<file path="config.mk">
export PLATFORM = ihp-sg13g2
export DESIGN_NAME = demux_1_to_4_buffered
export DESIGN_NICKNAME = d
export VERILOG_FILES = /design/src/rtl/demux_1_to_4_buffered_pkg.sv /design/src/rtl/demux_slot.sv /design/src/rtl/demux_1_to_4_buffered.sv
export SDC_FILE = /design/constraint.sdc
export NUM_CORES = 1
export LEC_CHECK = 0
export BUFFER_PORTS_ARGS = -buffer_cell sg13g2_buf_4
export CAP_MARGIN = 0
export CORE_UTILIZATION = 40
export CTS_CLUSTER_SIZE = 6
export DETAILED_ROUTE_END_ITERATION = 7
export PLACE_DENSITY = 0.66
export SYNTH_ARGS = -nofsm -noshare
export SYNTH_HDL_FRONTEND = slang
export SYNTH_SLANG_ARGS = --single-unit
</file>
<file path="constraint.sdc">
create_clock -name clk -period 1.35 [get_ports clk]
set_input_delay 0.0675 -clock clk [delete_from_list [all_inputs] [get_ports clk]]
set_output_delay 0.0675 -clock clk [all_outputs]
set_load 0.005 [all_outputs]
</file>
<file path="src/rtl/demux_1_to_4_buffered_pkg.sv">
// Shared CORDIC fan-out definitions: channel select encodings, default word
// width and the per-channel holding-slot state type.
package demux_1_to_4_buffered_pkg;

  localparam int DEFAULT_WORD_WIDTH = 16;

  localparam logic [1:0] CH_X  = 2'd0;
  localparam logic [1:0] CH_Y  = 2'd1;
  localparam logic [1:0] CH_Z  = 2'd2;
  localparam logic [1:0] CH_ST = 2'd3;

  typedef enum logic {
    SLOT_EMPTY = 1'b0,
    SLOT_FULL  = 1'b1
  } slot_state_e;

endpackage

</file>
<file path="src/rtl/demux_slot.sv">
// One-entry holding register for a single output channel. The EMPTY/FULL
// state bit is the channel's out_valid, so the FSM state is directly visible.
module demux_slot
  import demux_1_to_4_buffered_pkg::*;
#(
  parameter int WORD_WIDTH = DEFAULT_WORD_WIDTH
) (
  input  logic                  clk,
  input  logic                  rst,
  input  logic                  load,
  input  logic [WORD_WIDTH-1:0] in_data,
  input  logic                  out_ready,
  output logic                  out_valid,
  output logic [WORD_WIDTH-1:0] out_data
);

  slot_state_e           state_q, state_d;
  logic [WORD_WIDTH-1:0] data_q, data_d;
  logic                  drain;

  assign drain = (state_q == SLOT_FULL) && out_ready;

  // A load wins over a drain, which gives bubble-free pass-through.
  always_comb begin
    state_d = state_q;
    data_d  = data_q;
    if (load) begin
      state_d = SLOT_FULL;
      data_d  = in_data;
    end else if (drain) begin
      state_d = SLOT_EMPTY;
    end
  end

  always_ff @(posedge clk) begin
    if (rst) begin
      state_q <= SLOT_EMPTY;
      data_q  <= '0;
    end else begin
      state_q <= state_d;
      data_q  <= data_d;
    end
  end

  assign out_valid = (state_q == SLOT_FULL);
  assign out_data  = data_q;

endmodule

</file>
<file path="src/rtl/demux_1_to_4_buffered.sv">
// Routes one input word stream to one of four independently back-pressured
// output channels, each buffered by a one-entry slot (1-cycle latency).
module demux_1_to_4_buffered
  import demux_1_to_4_buffered_pkg::*;
#(
  parameter int WORD_WIDTH = DEFAULT_WORD_WIDTH
) (
  input  logic                  clk,
  input  logic                  rst,
  input  logic [1:0]            sel,
  input  logic                  in_valid,
  output logic                  in_ready,
  input  logic [WORD_WIDTH-1:0] in_data,
  output logic [WORD_WIDTH-1:0] out1,
  output logic [WORD_WIDTH-1:0] out2,
  output logic [WORD_WIDTH-1:0] out3,
  output logic [WORD_WIDTH-1:0] out4,
  output logic [3:0]            out_valid,
  input  logic [3:0]            out_ready,
  output logic                  busy
);

  // Handshake: a word moves on any edge where valid && ready; ready never
  // depends on valid, and a held word stays stable until its ready is seen.
  logic                  accept;
  logic [3:0]            load_vec;
  logic [WORD_WIDTH-1:0] slot_data [4];

  assign in_ready = !out_valid[sel] || out_ready[sel];
  assign accept   = in_valid && in_ready;

  always_comb begin
    load_vec = 4'b0000;
    if (accept) begin
      unique case (sel)
        CH_X:  load_vec[0] = 1'b1;
        CH_Y:  load_vec[1] = 1'b1;
        CH_Z:  load_vec[2] = 1'b1;
        CH_ST: load_vec[3] = 1'b1;
      endcase
    end
  end

  for (genvar k = 0; k < 4; k++) begin : g_slot
    demux_slot #(
      .WORD_WIDTH(WORD_WIDTH)
    ) u_slot (
      .clk      (clk),
      .rst      (rst),
      .load     (load_vec[k]),
      .in_data  (in_data),
      .out_ready(out_ready[k]),
      .out_valid(out_valid[k]),
      .out_data (slot_data[k])
    );
  end

  assign out1 = slot_data[0];
  assign out2 = slot_data[1];
  assign out3 = slot_data[2];
  assign out4 = slot_data[3];
  assign busy = |out_valid;

endmodule

</file>
==> impl_metrics.json, run 1 <==
{
  "status": "finished, violations left",
  "r2r_cells": 4,
  "pwr-share-seq_pct": 60.6,
  "globalRouteTotalUtil_pct": 6.864,
  "worst-setup-path-type": "primary input to flip-flop",
  "dp_hpwl_mm": 8.775,
  "h-tree-depth": 4,
  "hp-start": "out_ready[1]",
  "cts_tree": "done",
  "fin_setup_tns_ps": 0,
  "fillCellCount": 758,
  "worst_hold_slack_ps": 33.87,
  "reg2reg_from": "g_slot[1].u_slot.out_valid",
  "die_area_mm2": 0.02377,
  "hold_violations": 0,
  "grt_pass1_wl_mm": 17.65,
  "synth.most_common_cell": "nor2b_1",
  "nWellTaps": 0,
  "synthSimpleGateAreaFrac_pct": 15.64,
  "yosysSeqAreaShare_pct": 58.62,
  "cts.path.max_buffers": 2,
  "via_per_inst": 4.781,
  "grt_pass1_vias": 2584,
  "setup_viol": 0,
  "synth_top_cell_area_share_pct": 58.62,
  "fin_skew_ps": 2.815,
  "io_pins": 95,
  "crit_required_ps": 1560,
  "end_kind": "flip-flop",
  "wirelength_mm": 11.26,
  "power.switching_w": 0.0007368,
  "rsz0062_at_grt": "false",
  "core_area_mm2": 0.01389,
  "drcViolationCount": 0,
  "violations": "max-fanout violations",
  "drive_gt1_share_pct": 27.88,
  "synth-seq-cells": 68,
  "grt_max_degree": 17,
  "synth_area_mm2": 0.005683,
  "clockRootBuffer": "buf_4",
  "insertion_delay_ps": 330,
  "synth_xor_xnor_area_share_pct": 0,
  "wl_per_cell_um": 24.90,
  "ir_drop_mv": 5.537,
  "drv_fanout": 1,
  "multi_input_area_mm2": 0.002136,
  "period_needed_ps": 1104,
  "ant_nets": 0,
  "r2r_setup_slack_ps": 260,
  "internal-power_w": 0.003944,
  "avgSynthCellArea_um2": 22.37,
  "worstPathMaxFanout": 6,
  "core.rowCount": 31,
  "p_leak_nw": 420.0,
  "synth.distinct_cells": 19,
  "antenna_cells": 0,
  "worstMarginPinSlew_ps": 385.1,
  "via_count": 2161,
  "antenna_found_initial": 0,
  "ff_latch_area_mm2": 0.003331,
  "synth-compound-area-share_pct": 0.6386,
  "numCtsBuffers": 17,
  "combPwrFrac_pct": 7.5,
  "power_density_mw_per_mm2": 579.9,
  "synth_comb_area_leader": "multiplexers",
  "netlist_top_cells_count": "nor2b_1 (84), dfrbpq_1 (68), mux2_1 (58)",
  "synth_warnings": 1,
  "crit_path_start_kind": "primary input",
  "slew_viol_final": 0,
  "start_util_pct": 40.90,
  "ys.flop_type": "dfrbpq_1",
  "clock-sinks": 68,
  "holdPathEnd": "g_slot[1].u_slot.out_valid",
  "timing.fmax_ghz": 0.9054,
  "first_iter_violations": 70,
  "synth_area_leaders": "dfrbpq_1 (59%), mux2_1 (19%), nor2b_1 (13%)",
  "port_buffers": 94,
  "post-route-period-util_pct": 81.81,
  "drt_pass1_iterations": 4,
  "cp.arrival_ps": 1320,
  "gp_congestion": 0.5363,
  "path_clk_slew_ps": 30,
  "swShare_pct": 15.74,
  "die_h_um": 154.2,
  "hp-class": "primary input to flip-flop",
  "fp.dieW_um": 154.2,
  "final_nets": 467,
  "synth_top_area_cell": "dfrbpq_1",
  "gr-total-overflow": 0,
  "muxShareOfSynthArea_pct": 21.30,
  "max-slew-margin-rel_pct": 84.64,
  "whs_path_depth": 4,
  "area_delta_synth_final_pct": 42.05,
  "cap_violations": 0,
  "r2r-end": "g_slot[1].u_slot.out_data[1]",
  "synth_cells": 254,
  "clockPowerShare_pct": 32.0
}
[cell families after synthesis]
group / Yosys count
compound gates: 4
simple gates: 95
flops: 68
other cells: 1
mux: 65
buf+inv: 21
[how the worst max path moves through the flow]
stage	start	endpoint	slack (ps)	cells after the start
floorplan	g_slot[0].u_slot.out_valid	g_slot[0].u_slot.out_data[10]	420	4
global route	g_slot[1].u_slot.out_valid	g_slot[1].u_slot.out_data[10]	160	4
CTS	g_slot[1].u_slot.out_valid	g_slot[1].u_slot.out_data[0]	240	4
finish	out_ready[2]	g_slot[2].u_slot.out_data[9]	250	6
detailed placement	g_slot[1].u_slot.out_valid	g_slot[1].u_slot.out_data[4]	250	4
global placement	g_slot[3].u_slot.out_valid	g_slot[3].u_slot.out_data[3]	290	4
[worst max-delay path, stage by stage]
cell and delay, ps:
dlygate4sd3_1 360, buf_4 90, nand2b_1 90, nand4_1 360, buf_4 200, mux2_1 140
[sequential cells by signal, summed over array words and instances (netlist names)]
signal / cells
g_slot.u_slot.out_data: 64
g_slot.u_slot.out_valid: 4
[placed cells by master (no fill, tap or decap)]
cell / instances
nand2b_2: 1
mux2_1: 58
mux2_2: 6
nor2b_1: 84
nand2b_1: 4
a21oi_1: 2
o21ai_1: 2
tiehi: 68
buf_2: 3
dlygate4sd3_1: 4
mux4_1: 1
nand2_1: 1
buf_4: 96
dfrbpq_1: 68
buf_1: 18
or4_1: 1
buf_8: 18
nor3_2: 2
inv_1: 13
nand4_1: 2
[layout make-up]
class / count / area share (%)
clock inverter: 12 / 0.8092
sequential: 68 / 41.27
tie: 68 / 6.114
clock buffer: 17 / 4.855
timing repair buffer: 122 / 20.43
multi-input combinational: 164 / 26.46
inverter: 1 / 0.06743
[stage by stage]
step	power (W)	std cells	utilization (%)	setup slack [ps]	instance area [um2]
3_3_place_gp	0.003205	419	54.34	289.2	7550
5_1_grt	0.004865	452	58.10	155.8	8072
3_5_place_dp	0.003208	419	54.34	245.8	7550
4_1_cts	0.004727	451	57.99	240.4	8056
2_1_floorplan	0.003039	321	-	424.7	6169
6_report	0.004681	452	58.10	245.6	8072
[metal layers]
metal	part of all wire [%]	wire length, um	GRT usage [%]
Metal2	52	5838	16.28
Metal3	48	5366	11.67
Metal4	0.44	50	0
Metal5	0	0	0
[power by group through the flow]
stage / clock [W] / combinational (W) / sequential, W
4_1_cts: 0.00154 / 0.000352 / 0.00284
2_1_floorplan: 0 / 0.000184 / 0.00286
6_report: 0.00150 / 0.000351 / 0.00283
3_3_place_gp: 0 / 0.000342 / 0.00286
3_5_place_dp: 0 / 0.000345 / 0.00286
5_1_grt: 0.00164 / 0.000384 / 0.00284
[repair_timing]
| action | CTS | global route |
|---|---|---|
| hold endpoints to repair | 4 | 1 |
| setup endpoints to repair | 0 | 0 |
| hold buffers | 3 | 1 |
| setup buffers | 0 | 0 |
| resized for setup | 0 | 0 |
Power figures use the tool's default switching activity.
==> run 2, diff against run 1 <==
--- a/config.mk
+++ b/config.mk
@@ -5,12 +5,13 @@
 export SDC_FILE = /design/constraint.sdc
 export NUM_CORES = 1
 export LEC_CHECK = 0
+export ABC_AREA = 1
 export BUFFER_PORTS_ARGS = -buffer_cell sg13g2_buf_4
 export CAP_MARGIN = 0
 export CORE_UTILIZATION = 40
 export CTS_CLUSTER_SIZE = 6
 export DETAILED_ROUTE_END_ITERATION = 7
-export PLACE_DENSITY = 0.66
+export PLACE_DENSITY = 0.67
 export SYNTH_ARGS = -nofsm -noshare
 export SYNTH_HDL_FRONTEND = slang
 export SYNTH_SLANG_ARGS = --single-unit
==> constraint.sdc (replaced) <==
create_clock -name clk -period 0.9 [get_ports clk]
set_input_delay 0.045 -clock clk [delete_from_list [all_inputs] [get_ports clk]]
set_output_delay 0.045 -clock clk [all_outputs]
set_load 0.005 [all_outputs]
==> run 2 against run 1 <==
  * The run ends with max-fanout violations, negative setup slack unresolved
  * Total power grew 61%
  * Sequential power up 53%
  * Combinational power increased to 2.7 times the previous value
==> impl_metrics.json, run 2 <==
{
  "path_clk_slew_ps": 30,
  "setup_viol": 69,
  "synth-seq-cells": 68,
  "via_per_inst": 5.080,
  "numCtsBuffers": 17,
  "synth-compound-area-share_pct": 0.5621,
  "drt_pass1_iterations": 4,
  "start_util_pct": 40.84,
  "grt_max_degree": 17,
  "clock-sinks": 68,
  "via_count": 3409,
  "cts.path.max_buffers": 2,
  "synth_warnings": 1,
  "port_buffers": 94,
  "drv_fanout": 1,
  "ys.flop_type": "dfrbpq_1",
  "p_leak_nw": 458.0,
  "die_area_mm2": 0.02626,
  "cap_violations": 0,
  "route.metal4.wl_um": 725,
  "synth_comb_area_leader": "simple AND/OR/NAND/NOR gates",
  "dp_slack_ps": -197.9,
  "synth_area_leaders": "dfrbpq_1 (52%), nand4_1 (11%), nand2b_1 (9.6%)",
  "synth_cells": 418,
  "area_delta_synth_final_pct": 49.35,
  "yosysSeqAreaShare_pct": 51.60,
  "ir_drop_mv": 26.26,
  "synth_xor_xnor_area_share_pct": 0,
  "die_h_um": 162.0,
  "first_iter_violations": 253,
  "synth_top_cell_area_share_pct": 51.60,
  "power.total_w": 0.007555,
  "fin_ws_ps": -189.3,
  "route.top_layer_used": "Metal4",
  "wl_metal2_mm": 7.853,
  "period_needed_ps": 1089,
  "synth.most_common_cell": "nand2_1",
  "fillCellCount": 849,
  "largest_reg_flops": 64,
  "hp-class": "primary input to flip-flop",
  "wl_per_cell_um": 23.02,
  "crit_path_start_kind": "flip-flop",
  "h-tree-depth": 4,
  "crit_required_ps": 1120,
  "cp.arrival_ps": 1310,
  "final_common_cell": "buf_4",
  "grt_pass1_wl_mm": 23.70,
  "synth_area_mm2": 0.006456,
  "max-slew-margin-rel_pct": 92.37,
  "dp_hpwl_mm": 12.14,
  "cts_tree": "done",
  "core.rowCount": 33,
  "antenna_cells": 0,
  "design_area_mm2": 0.009642,
  "rsz0062_at_grt": "true",
  "insertion_delay_ps": 330,
  "placed_area_mm2": 0.008849,
  "antenna_found_initial": 0,
  "hold_violations": 0,
  "ant_nets": 0,
  "fp.dieW_um": 162.0,
  "netlist_top_cells_count": "nand2_1 (71), dfrbpq_1 (68), nand2b_1 (68)",
  "end_kind": "flip-flop",
  "power_density_mw_per_mm2": 783.6,
  "worst-setup-path-type": "flip-flop to flip-flop",
  "wirelength_mm": 15.45,
  "core_area_mm2": 0.01581,
  "fin_skew_ps": 4.364,
  "synth.distinct_cells": 17,
  "io_pins": 95,
  "worstPathMaxFanout": 8,
  "muxShareOfSynthArea_pct": 0,
  "ff_latch_area_mm2": 0.003335,
  "final_cell_mix": "buf_4 (105), nand2_1 (70), nand2b_1 (68), tiehi (68), dfrbpq_1 (66)",
  "multi_input_area_mm2": 0.002683,
  "post-route-period-util_pct": 121.0,
  "dr_wl_metal3_mm": 6.868,
  "slew_viol_final": 0,
  "avgSynthCellArea_um2": 15.44,
  "drive_gt1_share_pct": 26.97,
  "worstMarginPinSlew_ps": 191.4,
  "final_nets": 686,
  "violations": "max-fanout violations, negative setup slack",
  "timing.fmax_ghz": 0.9180,
  "globalRouteTotalUtil_pct": 8.174,
  "clockRootBuffer": "buf_4",
  "gp_congestion": 0.4911,
  "nWellTaps": 0,
  "synthSimpleGateAreaFrac_pct": 39.77,
  "status": "finished, violations left",
  "gr-total-overflow": 0,
  "drcViolationCount": 0,
  "synth_top_area_cell": "dfrbpq_1",
  "grt_pass1_vias": 3578,
  "fin_setup_tns_ps": -10350
}
[run 2: changes by cell type after synthesis, sizes merged, moves of 8 or more]
cell,previous run,this run
nand3,0,8
nand2b,5,68
nand2,1,72
inv,1,24
nand4,2,64
nor2b,84,66
mux2,64,0
buf,20,36
[run 2: layer usage]
layer | vias up | GRT usage (%)
Metal2 | 1486 | 20.36
Metal3 | 75 | 12.88
Metal4 | 0 | 0.3278
Metal1 | 1848 | -
Metal5 | - | 0
[run 2: kinds of logic (layout without fill, tap and decap cells)]
kind of cell | count (synthesis) | after routing
flops | 68 | 68
buf+inv | 60 | 246
compound gates | 4 | 4
other cells | 1 | 68
simple gates | 285 | 285
[run 2: critical path, stage by stage, from the launching register on]
cell and delay (ps):
dfrbpq_2 190, inv_2 30, nor3_2 80, nor2_2 50
nand2_2 30, nand2_2 120, buf_1 100, nand3_1 40
buf_4 110, buf_4 100, nand2b_1 50, nor2b_1 80
[run 2: stage by stage]
step / std cells / util [%] / hold slack (ps)
4_1_cts: 664 / 60.06 / 18.62
5_1_grt: 671 / 61.00 / 18.44
6_report: 671 / 61.00 / 32.42
3_5_place_dp: 625 / 55.98 / 201.1
3_3_place_gp: 624 / 55.93 / 198.5
2_1_floorplan: 485 / - / 97.72
[run 2: worst paths after layout]
check,startpoint,endpoint,slack [ps],depth (start not counted)
min,rst,g_slot[3].u_slot.out_data[12],30,5
min reg2reg,g_slot[2].u_slot.out_data[2],g_slot[2].u_slot.out_data[2],350,2
max reg2reg,g_slot[0].u_slot.out_valid,g_slot[2].u_slot.out_data[13],-190,11
max,g_slot[0].u_slot.out_valid,g_slot[2].u_slot.out_data[13],-190,11
[run 2: layout make-up]
cell class	count	area share [%]
sequential	68	34.59
multi-input combinational	289	27.83
timing repair buffer	193	26.33
tie	68	5.119
clock buffer	17	4.065
inverter	24	1.393
clock inverter	12	0.6775
[run 2: where the power goes]
part,switching (W),internal [W]
Sequential,0.0000518,0.00428
Combinational,0.000394,0.000546
Clock,0.000909,0.00138
[run 2: what timing repair did]
action	in CTS	in global routing
setup buffers	6	9
resized for setup	11	25
hold buffers	5	0
endpoints found under the setup margin	70	70
pin swaps	1	2
endpoints found under the hold margin	4	0
gates cloned	0	0
==> run 3, diff against run 2 <==
--- a/config.mk
+++ b/config.mk
@@ -11,7 +11,7 @@
 export CORE_UTILIZATION = 40
 export CTS_CLUSTER_SIZE = 6
 export DETAILED_ROUTE_END_ITERATION = 7
-export PLACE_DENSITY = 0.67
+export PLACE_DENSITY = 0.65
 export SYNTH_ARGS = -nofsm -noshare
 export SYNTH_HDL_FRONTEND = slang
 export SYNTH_SLANG_ARGS = --single-unit
==> constraint.sdc (replaced) <==
create_clock -name clk -period 1.4 [get_ports clk]
set_input_delay 0.07 -clock clk [delete_from_list [all_inputs] [get_ports clk]]
set_output_delay 0.07 -clock clk [all_outputs]
set_load 0.05 [all_outputs]
==> run 3 against run 2 <==
  * The run ends with max-fanout violations unresolved
  * Sequential power down 36%
  * Sequential share of layout area grew 2.8 points
  * Final area decreased by 7.7%
  * Clock-buffer cell count is the same
  * Clock power fell by 36%
  * Worst setup slack better by 320 ps
  * Cell count decreased by 5.7%
  * Global-route usage fell by 0.24 points
  * Critical path depth fell by 5
  * Worst hold slack got worse by 9.0 ps
  * Utilization is 4.7 points lower
  * Register-to-register slack improved by 360 ps
==> impl_metrics.json, run 3 (synthesis results as in run 2) <==
{
  "fillCellCount": 890,
  "core_area_mm2": 0.01581,
  "cts_tree": "done",
  "core.rowCount": 33,
  "nWellTaps": 0,
  "worst-setup-path-type": "flip-flop to primary output",
  "path_clk_slew_ps": 30,
  "io_pins": 95,
  "power_density_mw_per_mm2": 554.3,
  "grt_pass1_vias": 3402,
  "worstPathMaxFanout": 8,
  "wl_metal2_mm": 7.751,
  "cts_resized": 0,
  "hold_violations": 0,
  "reg2reg_from": "g_slot[2].u_slot.out_valid",
  "cap_violations": 0,
  "antenna_cells": 0,
  "ff_latch_area_mm2": 0.003331,
  "timing.fmax_ghz": 0.7875,
  "gr-total-overflow": 0,
  "crit_required_ps": 1330,
  "pwr-share-seq_pct": 56.4,
  "ant_nets": 0,
  "via_count": 3278,
  "swShare_pct": 20.49,
  "dp.cells": 596,
  "period_needed_ps": 1270,
  "dp_hpwl_mm": 11.77,
  "dr_wl_metal3_mm": 6.693,
  "r2r-end": "g_slot[3].u_slot.out_data[2]",
  "h-tree-depth": 4,
  "power.total_w": 0.004933,
  "fin_setup_tns_ps": 0,
  "insertion_delay_ps": 340,
  "route.metal4.wl_um": 419,
  "layoutNonFillerInstCount": 633,
  "cp.arrival_ps": 1200,
  "rsz0062_at_grt": "false",
  "via_per_inst": 5.179,
  "final_cell_mix": "buf_4 (99), nand2_1 (71), nand2b_1 (68), dfrbpq_1 (68), tiehi (68)",
  "fp.dieW_um": 162.0,
  "worstMarginPinSlew_ps": 242.9,
  "gp_congestion": 0.5022,
  "p_leak_nw": 487.1,
  "setup_viol": 0,
  "slew_viol_final": 0,
  "port_buffers": 94,
  "end_kind": "primary output",
  "final_common_cell": "buf_4",
  "grt_pass1_wl_mm": 22.95,
  "grt_max_degree": 17,
  "fin_skew_ps": 3.177,
  "multi_input_area_mm2": 0.002604,
  "r2r_cells": 8,
  "drive_gt1_share_pct": 18.64,
  "drt_pass1_iterations": 4,
  "clockRootBuffer": "buf_4",
  "ir_drop_mv": 17.17,
  "hp-start": "in_valid",
  "status": "finished, violations left",
  "globalRouteTotalUtil_pct": 7.932,
  "antenna_found_initial": 0,
  "die_area_mm2": 0.02626,
  "internal-power_w": 0.003922,
  "violations": "max-fanout violations",
  "post-route-period-util_pct": 90.71,
  "worst_hold_slack_ps": 23.44,
  "max-slew-margin-rel_pct": 90.31,
  "drcViolationCount": 0,
  "whs_path_depth": 4,
  "final_nets": 648,
  "clock-sinks": 68,
  "cts.path.max_buffers": 2,
  "clockPowerShare_pct": 29.8,
  "holdPathEnd": "g_slot[0].u_slot.out_data[13]",
  "wl_per_cell_um": 23.52,
  "crit_path_start_kind": "flip-flop",
  "r2r_setup_slack_ps": 170,
  "start_util_pct": 40.84,
  "power.switching_w": 0.001011,
  "drv_fanout": 1,
  "die_h_um": 162.0,
  "combPwrFrac_pct": 13.8,
  "wirelength_mm": 14.89,
  "numCtsBuffers": 17,
  "largest_reg_flops": 64,
  "first_iter_violations": 218,
  "area_delta_synth_final_pct": 37.86,
  "hp-class": "primary input to flip-flop"
}
run 3: cell type report:
| cell class | count | share of cell area [%] |
|---|---|---|
| clock buffers | 17 | 4.404 |
| clock inverters | 12 | 0.7339 |
| inverters | 24 | 1.468 |
| multi-input cells | 289 | 29.26 |
| flip-flops and latches | 68 | 37.43 |
| tie cells | 68 | 5.545 |
| repair buffers | 155 | 21.16 |
run 3: power groups by stage:
stage	combinational (W)	sequential, W	clock (W)
detailed placement	0.000669	0.00281	0
CTS	0.000681	0.00278	0.00150
floorplan	0.000292	0.00295	0
global placement	0.000664	0.00281	0
global route	0.000736	0.00279	0.00159
finish	0.000681	0.00278	0.00147
run 3: how the worst max path moves through the flow:
stage,startpoint,endpoint,slack (ps),depth (start not counted)
after global routing,g_slot[3].u_slot.out_valid,g_slot[3].u_slot.out_data[6],7,9
after global placement,sel[0],g_slot[1].u_slot.out_data[6],180,11
after detailed placement,sel[0],g_slot[1].u_slot.out_data[6],130,11
after floorplan,g_slot[0].u_slot.out_valid,g_slot[1].u_slot.out_data[10],470,10
final,g_slot[2].u_slot.out_valid,in_ready,130,6
after CTS,g_slot[2].u_slot.out_valid,g_slot[1].u_slot.out_data[14],110,8
run 3: timing repair:
item | CTS | global route
endpoints found under the setup margin | 0 | 3
hold buffers | 5 | 0
setup buffers | 0 | 3
endpoints found under the hold margin | 4 | 0
run 3: through the flow:
step	utilization, %	worst slack (ps)	instance area [um2]
6_report	56.30	130.1	8900
5_1_grt	56.30	6.543	8900
4_1_cts	56.12	109.9	8871
3_5_place_dp	52.71	133.4	8332
3_3_place_gp	52.71	176.3	8332
2_1_floorplan	-	468.0	6942
run 3: per-layer routing:
metal | vias to the layer above | share of wire (%) | GRT usage [%]
Metal1 | 1763 | - | -
Metal5 | - | 0.17 | 0
Metal3 | 73 | 45 | 12.60
Metal4 | 4 | 2.8 | 0.1035
Metal2 | 1438 | 52 | 19.84
run 3: worst max-delay path, stage by stage, from the launching register on:
cell and delay [ps]:
dfrbpq_1 210, nor2b_1 90, nor2_1 60, nand2_1 70
nand2_2 80, buf_1 170, buf_4 180
